[config.mk]
export PLATFORM = asap7
export DESIGN_NAME = uart_rx_flat
export DESIGN_NICKNAME = d
export VERILOG_FILES = /design/src/rtl/uart_pkg.sv /design/src/rtl/uart_rx_if.sv /design/src/rtl/uart_sync2.sv /design/src/rtl/uart_rx.sv /design/src/flat_wrapper.sv
export SDC_FILE = /design/constraint.sdc
export NUM_CORES = 1
export LEC_CHECK = 0
export BUFFER_PORTS_ARGS = -buffer_cell BUFx4_ASAP7_75t_R
export CAP_MARGIN = 20
export CORE_MARGIN = 1.2
export CORE_UTILIZATION = 60
export CORNER = TC
export CTS_CLUSTER_SIZE = 12
export DETAILED_ROUTE_END_ITERATION = 12
export GPL_ROUTABILITY_DRIVEN = 1
export GPL_TIMING_DRIVEN = 0
export PLACE_DENSITY_LB_ADDON = 0.05
export SYNTH_ARGS = -nofsm -noshare
export SYNTH_HDL_FRONTEND = slang
export SYNTH_HIERARCHICAL = 1
export SYNTH_MINIMUM_KEEP_SIZE = 0
export SYNTH_SLANG_ARGS = --single-unit
[constraint.sdc]
# times in ps, capacitances in fF
create_clock -name clk -period 400 [get_ports clk]
set_clock_uncertainty 10 [all_clocks]
set_input_delay 80 -clock clk [delete_from_list [all_inputs] [get_ports clk]]
set_output_delay 80 -clock clk [all_outputs]
set_load 3 [all_outputs]
[src/rtl/uart_pkg.sv]
// rtl/uart_pkg.sv - shared UART types and frame constants (receiver now, transmitter later)
package uart_pkg;

  typedef enum logic [1:0] {IDLE, START, DATA, STOP} rx_state_e;

  localparam int FRAME_BITS = 8;
  localparam int STOP_BITS  = 1;

  function automatic logic maj3(input logic a, input logic b, input logic c);
    return (a & b) | (a & c) | (b & c);
  endfunction

endpackage

[src/rtl/uart_rx_if.sv]
// rtl/uart_rx_if.sv - received-byte interface: byte, strobes and busy flag
interface uart_rx_if;
  logic [7:0] rdata;
  logic       rx_ready;
  logic       ferr;
  logic       rx_busy;

  modport master (output rdata, rx_ready, ferr, rx_busy);
  modport slave  (input  rdata, rx_ready, ferr, rx_busy);
endinterface

[src/rtl/uart_sync2.sv]
// rtl/uart_sync2.sv - 2-flop synchronizer with configurable reset value
module uart_sync2 #(
  parameter logic RESET_VAL = 1'b1
) (
  input  logic clk,
  input  logic reset_n,
  input  logic d,
  output logic q
);

  logic s1_q, s1_d;
  logic s2_q, s2_d;

  always_comb begin
    s1_d = d;
    s2_d = s1_q;
  end

  always_ff @(posedge clk) begin
    if (!reset_n) begin
      s1_q <= RESET_VAL;
      s2_q <= RESET_VAL;
    end else begin
      s1_q <= s1_d;
      s2_q <= s2_d;
    end
  end

  assign q = s2_q;

endmodule

[src/rtl/uart_rx.sv]
// rtl/uart_rx.sv - 8N1 UART receiver; UART_RX_MAJORITY_EN selects 2-of-3 sampling per bit
module uart_rx
  import uart_pkg::*;
#(
  parameter int CLK_PER_HALF_BIT = 5208
) (
  input  logic      clk,
  input  logic      reset_n,
  input  logic      rxd,
  uart_rx_if.master rx_if
);

  logic rxd_s;
  logic sample;

  uart_sync2 #(.RESET_VAL(1'b1)) u_sync (
    .clk     (clk),
    .reset_n (reset_n),
    .d       (rxd),
    .q       (rxd_s)
  );

`ifdef UART_RX_MAJORITY_EN
  // Decision lands one cycle after the nominal point so the sample after it is available.
  localparam int SAMPLE_OFS = 1;
  logic [1:0] hist_q, hist_d;

  always_comb hist_d = {hist_q[0], rxd_s};

  always_ff @(posedge clk) begin
    if (!reset_n) hist_q <= 2'b11;
    else          hist_q <= hist_d;
  end

  assign sample = maj3(hist_q[1], hist_q[0], rxd_s);
`else
  localparam int SAMPLE_OFS = 0;
  assign sample = rxd_s;
`endif

  localparam logic [31:0] HALF_T = 32'(CLK_PER_HALF_BIT - 1 + SAMPLE_OFS);
  localparam logic [31:0] FULL_T = 32'(2 * CLK_PER_HALF_BIT - 1 + SAMPLE_OFS);

  rx_state_e   state_q, state_d;
  logic [31:0] cnt_q, cnt_d;
  logic [2:0]  bit_idx_q, bit_idx_d;
  logic [7:0]  shift_q, shift_d;
  logic [7:0]  rdata_q, rdata_d;
  logic        rx_ready_q, rx_ready_d;
  logic        ferr_q, ferr_d;
  logic        prev_q, prev_d;

  always_comb begin
    state_d    = state_q;
    cnt_d      = cnt_q + 32'd1;
    bit_idx_d  = bit_idx_q;
    shift_d    = shift_q;
    rdata_d    = rdata_q;
    rx_ready_d = 1'b0;
    ferr_d     = 1'b0;
    prev_d     = rxd_s;
    case (state_q)
      IDLE: begin
        if (!rxd_s && prev_q) begin
          state_d = START;
          cnt_d   = '0;
        end
      end
      START: begin
        if (cnt_q == HALF_T) begin
          cnt_d     = '0;
          bit_idx_d = '0;
          state_d   = sample ? IDLE : DATA;
        end
      end
      DATA: begin
        if (cnt_q == FULL_T) begin
          cnt_d     = '0;
          shift_d   = {sample, shift_q[7:1]};
          bit_idx_d = bit_idx_q + 3'd1;
          if (bit_idx_q == 3'(FRAME_BITS - 1)) state_d = STOP;
        end
      end
      STOP: begin
        // Leaving at mid stop bit keeps half a bit to catch a back-to-back start edge.
        if (cnt_q == FULL_T) begin
          cnt_d   = '0;
          state_d = IDLE;
          if (sample) begin
            rdata_d    = shift_q;
            rx_ready_d = 1'b1;
          end else begin
            ferr_d = 1'b1;
          end
        end
      end
      default: begin
        state_d = IDLE;
        cnt_d   = '0;
      end
    endcase
  end

  always_ff @(posedge clk) begin
    if (!reset_n) begin
      state_q    <= IDLE;
      cnt_q      <= '0;
      bit_idx_q  <= '0;
      shift_q    <= '0;
      rdata_q    <= '0;
      rx_ready_q <= 1'b0;
      ferr_q     <= 1'b0;
      prev_q     <= 1'b1;
    end else begin
      state_q    <= state_d;
      cnt_q      <= cnt_d;
      bit_idx_q  <= bit_idx_d;
      shift_q    <= shift_d;
      rdata_q    <= rdata_d;
      rx_ready_q <= rx_ready_d;
      ferr_q     <= ferr_d;
      prev_q     <= prev_d;
    end
  end

  assign rx_if.rdata    = rdata_q;
  assign rx_if.rx_ready = rx_ready_q;
  assign rx_if.ferr     = ferr_q;
  assign rx_if.rx_busy  = (state_q != IDLE);

endmodule
[src/flat_wrapper.sv]
// flat-port wrapper written by rule: the top's interface ports become plain ports
module uart_rx_flat import uart_pkg::*;
#(
  parameter int CLK_PER_HALF_BIT = 5208
)
  (clk, reset_n, rxd, rx_if_rdata, rx_if_rx_ready, rx_if_ferr, rx_if_rx_busy);
  uart_rx_if rx_if_i ();
  input  logic clk;
  input  logic reset_n;
  input  logic rxd;
  output wire logic [$bits(rx_if_i.rdata)-1:0] rx_if_rdata;
  output wire logic [$bits(rx_if_i.rx_ready)-1:0] rx_if_rx_ready;
  output wire logic [$bits(rx_if_i.ferr)-1:0] rx_if_ferr;
  output wire logic [$bits(rx_if_i.rx_busy)-1:0] rx_if_rx_busy;
  assign rx_if_rdata = rx_if_i.rdata;
  assign rx_if_rx_ready = rx_if_i.rx_ready;
  assign rx_if_ferr = rx_if_i.ferr;
  assign rx_if_rx_busy = rx_if_i.rx_busy;
  uart_rx #(.CLK_PER_HALF_BIT(CLK_PER_HALF_BIT)) u_core (.clk(clk), .reset_n(reset_n), .rxd(rxd), .rx_if(rx_if_i));
endmodule
==> results of run 1 <==
## per-stage QoR
step / worst slack, ps / hold slack, ps / total power [W]
3_3_place_gp: 20.22 / 41.08 / 0.0001908
5_1_grt: 2.394 / 23.23 / 0.0003030
6_report: 11.41 / 28.58 / 0.0002950
3_5_place_dp: 22.10 / 41.05 / 0.0001909
2_1_floorplan: 39.54 / 39.17 / 0.0001884
4_1_cts: 13.96 / 25.59 / 0.0002967
## Yosys cell counts, types with 2 or more instances
library cell,count
INVx1,34
NAND2x1,45
AND5x1,2
NAND3x1,2
NOR2x1,2
OR4x1,11
AND2x2,6
XOR2x2,3
OA211x2,23
OR5x1,6
AND3x1,27
OAI21x1,6
OA21x2,5
BUFx2,11
OR2x2,10
AND4x1,5
AO21x1,4
OR3x1,19
DFFHQNx1,58
NAND2x2,2
OR4x2,2
## routing by layer
metal	share of wire	global-route usage	vias to the layer above
M1	-	-	1046
M2	0.43	0.1607	1299
M3	0.49	0.1296	111
M4	0.055	0.01674	15
M5	0.023	0.02699	0
M6	0	0	0
M7	0	0	-
## path summary, 6_finish.rpt
check                                              startpoint                            end  slack [ps]  depth (start not counted)
worst max-delay path               u_core/cnt_q[4]$_SDFF_PN0_    u_core/cnt_q[31]$_SDFF_PN0_          11                          6
worst min-delay path                                  reset_n  u_core/u_sync/s1_q$_SDFF_PN1_          29                          2
worst min register to register  u_core/u_sync/s1_q$_SDFF_PN1_     u_core/u_sync/q$_SDFF_PN1_          37                          1
worst max register to register     u_core/cnt_q[4]$_SDFF_PN0_    u_core/cnt_q[31]$_SDFF_PN0_          11                          6
## cell type report
type / instances / area (um^2)
Clock inverter: 3 / 0.2479
Inverter: 35 / 1.545
Timing Repair Buffer: 13 / 1.327
Sequential cell: 58 / 16.91
Clock buffer: 13 / 1.166
Multi-Input combinational cell: 185 / 18.37
Tap cell: 56 / 1.633
Buffer: 11 / 0.8019
Fill cell: 318 / 17.19
## power by group through the flow
stage           logic (W)  registers (W)  clock network (W)
4_1_cts         0.0000104       0.000173           0.000113
2_1_floorplan  0.00000796       0.000180                  0
3_5_place_dp    0.0000104       0.000181                  0
3_3_place_gp    0.0000103       0.000181                  0
6_report        0.0000103       0.000173           0.000112
5_1_grt         0.0000109       0.000173           0.000119
## kinds of logic (layout without fill, tap and decap cells)
| family | count (synthesis) | count (layout) | share of synthesized area |
|---|---|---|---|
| simple gates | 141 | 141 | 0.3522 |
| flops | 58 | 58 | 0.4494 |
| buf+inv | 46 | 75 | 0.06238 |
| compound gates | 40 | 40 | 0.1189 |
| xor+xnor | 4 | 4 | 0.01705 |
## cells in the final DEF, fill, tap and decap left out, types with 2 or more instances in the layout
cell      netlist  routed
NOR2x1          2       2
INVx1          34      34
OR4x1          11      11
OR4x2           2       2
BUFx4           0      13
OR5x1           6       6
OA21x2          5       5
BUFx2          11      21
NAND2x2         2       2
NAND3x1         2       2
NAND2x1        45      45
BUFx4f          0       2
XOR2x2          3       3
OA211x2        23      23
OR3x1          19      19
OAI21x1         6       6
DFFHQNx1       58      58
AND4x1          5       5
AND2x2          6       6
OR2x2          10      10
AO21x1          4       4
AND3x1         27      27
INVx3           0       2
AND5x1          2       2
## state kept, by name, summed over array words and instances (netlist names)
signal                 count
u_core/cnt_q              32
u_core/rx_if.rx_ready      1
u_core/bit_idx_q           3
u_core/rx_if.rdata         8
u_core/rx_if.ferr          1
u_core/shift_q             8
u_core/u_sync/q            1
u_core/prev_q              1
u_core/u_sync/s1_q         1
u_core/state_q             2
==> key figures, run 1 <==
Die
  • Die area: about 110 um^2
  • Die extent in x: 10.32 um
  • Die height: between 10 and 15 um
  • Starting Density: 0.6357
  • IO Pins: 14
  • Row Count: 28
  • Area of the core: between 50 and 60 um^2

Placed design
  • Post-Place Cells: between 300 and 400
  • Dpl cell area: between 40 and 50 um^2
  • Dpl hpwl: 409.6 um
  • # port buffers: 13
  • Placer Congestion: between 0.5 and 0.6

Worst setup path
  • Setup Crit Path Kind: register to register
  • Max incr delay on CP: roughly 70 ps
  • Buf/Inv on CP: 0
  • Critical Path Start Type: register
  • CP required: around 440 ps
  • WP data arrival: ~430 ps
  • CP top delay family: simple AND/OR/NAND/NOR gates
  • Cell chain of the critical path: OR5x1, OR4x2, OR3x1, OR5x1, XOR2x2, AND2x4
  • CP most frequent cell: OR5x1
  • Crit Path Max Fanout: 8
  • CP endpoint kind: register
  • CP max-delay cell: DFFHQNx1

Power
  • Clk pwr share: 0.379
  • Pwr Density: about 7000 mW/mm^2
  • Int Pwr: approximately 0.00022 W
  • P_sw: just over 0.00007 W
  • Seq pwr share: 0.586
  • Peak VDD IR: 2105 uV
  • Combinational group share of total power: 0.035
  • LEAKAGE: between 40 and 50 nW
  • Switch share: 0.2406

Timing
  • Setup Total Neg Slack: 0 ps
  • Slew Viols, Final: 0
  • Tightest Pin Transition: around 57 ps
  • Tcrit/Tclk final: 0.9715
  • Max-slew headroom: 0.8218
  • RSZ-0062 raised after global routing: false
  • Fin. Hold Viols: 0
  • Min cycle time layout: slightly below 400 ps
  • Achievable frequency: roughly 2.6 GHz
  • Final setup viols: 0

Clocking
  • Number of post-CTS setup repair buffers: 0
  • H-Tree Depth: 3
  • Gates resized, CTS repair: 0
  • CTS tree: done
  • CTS buffer count: 9
  • Worst-path clk slew: roughly 32 ps
  • Clock Tree Buf Depth: 2
  • Hold-fix buffers, CTS: 0
  • Worst skew pair latency: 61 ps
  • CTS Sinks: 58
  • Root Buffer Master: BUFx2

Yosys
  • Unique masters post-synth: 27
  • Post-synthesis sequential area ratio: 0.4494
  • Synth warnings: 34
  • Post-synth top area cell: DFFHQNx1
  • Syn avg cell area: 0.1302 um^2
  • Synth Cell Area: between 30 and 40 um^2
  • Synth async-reset ratio: 0
  • Primary FF master, synth: DFFHQNx1
  • Area share of the largest cell type after synthesis: 0.4494
  • Largest cells by area after synthesis: DFFHQNx1 (45%), NAND2x1 (10%), OA211x2 (7.1%)
  • Cells after Synth: between 200 and 300
  • #FFs+latches synth: 58
  • Synth Net Count: 292

Cells and area
  • Final #Nets: 316
  • # diodes: 0
  • Final Cell Area: around 42 um^2
  • Area growth syn-to-layout: 11.62%
  • Final core occ: 0.7096
  • Fin cells: approximately 370
  • Fraction of layout instances using a drive strength above 1: 0.2956

Drt
  • Detailed-route via count: 2471
  • WL M3: 276 um
  • WL per Instance: 1.516 um
  • Initial DRC count: 48
  • Drt first pass iters: 3
  • Final WL: 567 um
  • M4 wire len: between 30 and 40 um
  • M2 Wirelength: roughly 250 um
  • Residual DRC count: 0
  • Via density per instance: about 6.6
  • Antenna-violating nets left: 0

Worst hold path
  • Worst hold path class: primary input to register

GRT
  • Gr usage total: 0.06871
  • Grt total ovfl: 0
  • Largest net degree at the start of global routing: 11
  • First-pass GRT wire length: approximately 1000 um
  • Vias in the first global route: between 2k and 2.5k

Status
  • Status: finished, final reports clean

Job
  • Maximum capacitance violations: 0
(Power assumes the default switching activity.)
==> run 2, diff against run 1 <==
--- a/config.mk
+++ b/config.mk
@@ -16,3 +16,3 @@
 export GPL_TIMING_DRIVEN = 0
-export PLACE_DENSITY_LB_ADDON = 0.05
+export PLACE_DENSITY = 0.81
 export SYNTH_ARGS = -nofsm -noshare
==> constraint.sdc (replaced) <==
# times in ps, capacitances in fF
create_clock -name clk -period 400 [get_ports clk]
set_clock_uncertainty 10 [all_clocks]
set_input_delay 40 -clock clk [delete_from_list [all_inputs] [get_ports clk]]
set_output_delay 40 -clock clk [all_outputs]
set_load 3 [all_outputs]
==> key figures, run 2 (synthesized netlist as in run 1, its figures left out) <==
Status
  • Status: finished, final reports clean

Cells and area
  • Filler Cell Count: 324
  • Register area: 16.91 um^2
  • Commonest non-fill, non-tap cells in the layout: DFFHQNx1 (58), NAND2x1 (45), INVx1 (34), AND3x1 (27), BUFx2 (25)
  • Max reg flops: 32
  • # diodes: 0
  • Area growth syn-to-layout: 14.84%
  • Final core occ: 0.7300
  • Fraction of layout instances using a drive strength above 1: 0.3043
  • Fin cells: roughly 380
  • Multi-input logic area: around 18 um^2
  • Final #Nets: 320
  • Most common cell after layout, fill and taps aside: DFFHQNx1
  • Final Cell Area: 43.22 um^2
  • Top reg by flops: u_core/cnt_q

Placed design
  • Dpl cell area: between 40 and 50 um^2
  • Placer Congestion: 0.5674
  • # port buffers: 13
  • Post-Place Cells: ~360
  • Dpl hpwl: around 410 um

Timing
  • Tightest Pin Transition: between 60 and 70 ps
  • RSZ-0062 raised after global routing: false
  • Min cycle time layout: 388.5 ps
  • Slew Viols, Final: 0
  • Final setup viols: 0
  • Setup Total Neg Slack: 0 ps
  • Hold slack: 5.407 ps
  • Achievable frequency: 2.574 GHz
  • Tcrit/Tclk final: 0.9712
  • Fin. Hold Viols: 0
  • Max-slew headroom: 0.8114

Clocking
  • CTS Sinks: 58
  • CTS tree: done
  • H-Tree Depth: 3
  • Root Buffer Master: BUFx2
  • Worst skew pair latency: 61 ps
  • Number of post-CTS setup repair buffers: 0
  • Clock Tree Buf Depth: 2
  • Worst-path clk slew: about 31 ps
  • CTS buffer count: 9

Drt
  • Final WL: 571 um
  • Via density per instance: approximately 6.7
  • WL per Instance: 1.511 um
  • Antenna-violating nets left: 0
  • Drt first pass iters: 4
  • Detailed-route via count: roughly 2.5k
  • Residual DRC count: 0
  • Initial DRC count: 45

Worst setup path
  • WP data arrival: roughly 430 ps
  • CP required: 439 ps
  • CP most frequent cell: OR5x1
  • Cell chain of the critical path: OR5x1, OR4x2, OR3x1, OR5x1, XOR2x2, AND2x4
  • Critical Path Start Type: register
  • Crit Path Max Fanout: 8
  • Setup Crit Path Kind: register to register
  • CP max-delay cell: DFFHQNx1
  • CP endpoint kind: register
  • Max incr delay on CP: 69 ps

Power
  • Pwr Density: between 8000 and 9000 mW/mm^2
  • LEAKAGE: 42.14 nW
  • Peak VDD IR: about 2600 uV

Worst hold path
  • Worst hold path class: primary input to register

Job
  • Maximum capacitance violations: 0

Die
  • IO Pins: 14
  • Die height: approximately 10 um
  • Starting Density: 0.6357
  • Row Count: 28
  • Die extent in x: approximately 10 um
  • Die area: around 110 um^2
  • Area of the core: 59.19 um^2

GRT
  • Grt total ovfl: 0
  • GR Util M4: 0.02827
  • M3 Use GR: 0.1244
  • M2 global-route usage: 0.1531
  • Vias in the first global route: between 2k and 2.5k
  • Top Usage Layer GRT: M2
  • First-pass GRT wire length: between 900 and 1000 um
  • Largest net degree at the start of global routing: 11
  • Gr usage total: 0.06771
run 2: path summary, 6_finish.rpt:
path	start	endpoint	slack, ps	cells past startpoint
setup reg to reg	u_core/cnt_q[3]$_SDFF_PN0_	u_core/cnt_q[31]$_SDFF_PN0_	12	6
hold reg to reg	u_core/u_sync/s1_q$_SDFF_PN1_	u_core/u_sync/q$_SDFF_PN1_	40	1
hold / removal	rxd	u_core/u_sync/s1_q$_SDFF_PN1_	5	4
setup / recovery	u_core/cnt_q[3]$_SDFF_PN0_	u_core/cnt_q[31]$_SDFF_PN0_	12	6
run 2: area by class of cell:
type                    instances  share of cell area
plain buffers                  11             0.01856
clock buffers                  16             0.05398
inverters                      35             0.03576
multi-input cells             185              0.4251
flip-flops and latches         58              0.3914
well taps                      56             0.03779
repair buffers                 17             0.03745
run 2: critical path: cells and delay by family, from the launching register on:
kind / cells / cell delay [ps]
XOR/XNOR: 1 / 38
flip-flops: 1 / 69
AND/OR/NAND/NOR: 5 / 256
run 2: report_power, final:
| part | internal [W] | switching [W] | leakage, nW | total (W) |
|---|---|---|---|---|
| clock | 0.000110 | 0.0000633 | 3.17 | 0.000173 |
| combinational | 0.00000495 | 0.00000605 | 26.3 | 0.0000110 |
| sequential | 0.000172 | 0.00000123 | 12.7 | 0.000173 |
run 2: timing repair:
action / 4_1_cts / 5_1_grt
gates resized for setup: 0 / 0
hold endpoints to repair: 2 / 0
hold buffers: 4 / 0
run 2: through the flow:
step / worst slack, ps / total power (W)
6_report: 11.53 / 0.0003572
2_1_floorplan: 39.54 / 0.0001884
5_1_grt: 6.334 / 0.0003649
4_1_cts: 14.55 / 0.0003588
3_3_place_gp: 22.33 / 0.0001908
3_5_place_dp: 21.35 / 0.0001909
run 2: routing by layer:
metal,part of all wire,wire [um],vias up
M1,-,-,1054
M3,0.47,268,127
M7,0,0,-
M2,0.42,240,1317
M6,0,0,0
M4,0.079,45,20
M5,0.026,15,2
==> run 3, diff against run 2 <==
Clock period 400 ps to 420 ps, I/O delays scaled along.
==> key figures, run 3 (synthesized netlist as in run 1, its figures left out) <==
GRT
  • Largest net degree at the start of global routing: 11
  • Gr usage total: 0.06732
  • First-pass GRT wire length: 962 um
  • Vias in the first global route: between 2k and 2.5k
  • Grt total ovfl: 0

Cells and area
  • Most common cell after layout, fill and taps aside: DFFHQNx1
  • Filler Cell Count: ~330
  • Register area: about 17 um^2
  • # diodes: 0
  • Commonest non-fill, non-tap cells in the layout: DFFHQNx1 (58), NAND2x1 (45), INVx1 (34), AND3x1 (27)
  • Top reg by flops: u_core/cnt_q
  • Fin cells: around 380
  • Max reg flops: 32
  • Final #Nets: roughly 320
  • Area growth syn-to-layout: 14.45%
  • Multi-input logic area: about 18 um^2
  • Fraction of layout instances using a drive strength above 1: 0.3000

Placed design
  • Dpl hpwl: 406.4 um
  • # port buffers: 13
  • Placer Congestion: 0.5674
  • Post-Place Cells: ~360

Timing
  • Max-slew headroom: 0.8145
  • Min cycle time layout: ~390 ps
  • Final setup viols: 0
  • Fin. Hold Viols: 0
  • Tightest Pin Transition: about 59 ps
  • Hold slack: around 4.5 ps
  • RSZ-0062 raised after global routing: false
  • Tcrit/Tclk final: 0.9258
  • Slew Viols, Final: 0
  • Achievable frequency: approximately 2.6 GHz
  • Setup Total Neg Slack: 0 ps

Die
  • Area of the core: ~60 um^2
  • Row Count: 28
  • Die extent in x: 10.32 um
  • IO Pins: 14
  • Die height: just over 10 um
  • Starting Density: 0.6357
  • Die area: 106.5 um^2

Drt
  • Via density per instance: approximately 6.6
  • Drt first pass iters: 4
  • Final WL: ~570 um
  • Residual DRC count: 0
  • Initial DRC count: 46
  • Antenna-violating nets left: 0
  • Detailed-route via count: 2500
  • WL per Instance: approximately 1.5 um

Clocking
  • Number of post-CTS setup repair buffers: 0
  • CTS Sinks: slightly below 60
  • Root Buffer Master: BUFx2
  • CTS tree: done
  • Gates resized, CTS repair: 0
  • Worst skew pair latency: ~61 ps
  • CTS buffer count: 9
  • Worst-path clk slew: between 30 and 40 ps
  • Clock Tree Buf Depth: 2
  • H-Tree Depth: 3

Power
  • Pwr Density: 7893 mW/mm^2
  • LEAKAGE: approximately 42 nW
  • Peak VDD IR: 2481 uV

Worst setup path
  • CP max-delay cell: DFFHQNx1
  • Cell chain of the critical path: OR5x1, OR4x2, OR3x1, OR5x1, XOR2x2, AND2x4
  • CP top delay family: simple AND/OR/NAND/NOR gates
  • CP most frequent cell: OR5x1
  • Buf/Inv on CP: 0
  • CP endpoint kind: register
  • WP data arrival: about 430 ps
  • Max incr delay on CP: 69 ps
  • Critical Path Start Type: register
  • Crit Path Max Fanout: 8
  • Flop-to-flop setup slack: a little over 30 ps
  • Setup Crit Path Kind: register to register
  • CP required: approximately 460 ps

Worst hold path
  • Worst hold path class: primary input to register

Job
  • Maximum capacitance violations: 0

Status
  • Status: finished, final reports clean
==> run 3: cell types whose count changed in the layout (fill, tap and decap cells not counted), sizes merged <==
cell	previous run	this run
BUF	44	42
==> run 3: worst paths after layout <==
| kind | startpoint | end | cells after the start |
|---|---|---|---|
| setup / recovery | u_core/cnt_q[3]$_SDFF_PN0_ | u_core/cnt_q[31]$_SDFF_PN0_ | 6 |
| hold / removal | reset_n | u_core/u_sync/q$_SDFF_PN1_ | 3 |
| setup reg to reg | u_core/cnt_q[3]$_SDFF_PN0_ | u_core/cnt_q[31]$_SDFF_PN0_ | 6 |
| hold reg to reg | u_core/u_sync/s1_q$_SDFF_PN1_ | u_core/u_sync/q$_SDFF_PN1_ | 1 |
==> run 3: final cells by class <==
class | count | share of cell area
clock buffers | 16 | 0.05416
plain buffers | 11 | 0.01862
well taps | 56 | 0.03791
multi-input cells | 185 | 0.4265
inverters | 35 | 0.03588
flip-flops and latches | 58 | 0.3927
repair buffers | 15 | 0.03419
==> run 3: timing repair <==
action,in CTS,in global routing
endpoints found under the hold margin,2,0
endpoints found under the setup margin,0,0
hold buffers,2,0
==> run 3: layer usage <==
layer | wire length (um) | track usage | up-vias
M5 | 13 | 0.02467 | 0
M3 | 274 | 0.1233 | 107
M7 | 0 | 0 | -
M4 | 41 | 0.02827 | 19
M2 | 240 | 0.1524 | 1324
M6 | 0 | 0 | 0
M1 | - | - | 1050
==> run 3: tightest hold or removal path, delay by kind of cell <==
kind                   cells  cell delay [ps]
buffers and inverters      2               42
AND/OR/NAND/NOR            1                9
==> run 3: per-stage QoR <==
| stage | utilization | power [W] | setup slack [ps] | area (um^2) |
|---|---|---|---|---|
| after floorplan | - | 0.0001794 | 59.54 | 37.63 |
| after global placement | 0.6857 | 0.0001817 | 42.33 | 40.59 |
| after detailed placement | 0.6857 | 0.0001818 | 41.35 | 40.59 |
| after CTS | 0.7276 | 0.0003414 | 34.55 | 43.07 |
| after global routing | 0.7276 | 0.0003472 | 26.33 | 43.07 |
| final | 0.7276 | 0.0003399 | 31.15 | 43.07 |
==> run 3: where the power goes <==
part / switching (W) / internal (W) / total [W]
clock: 0.0000603 / 0.000105 / 0.000165
combinational: 0.00000568 / 0.00000448 / 0.0000102
sequential: 0.00000117 / 0.000164 / 0.000165
total: 0.0000672 / 0.000273 / 0.000340
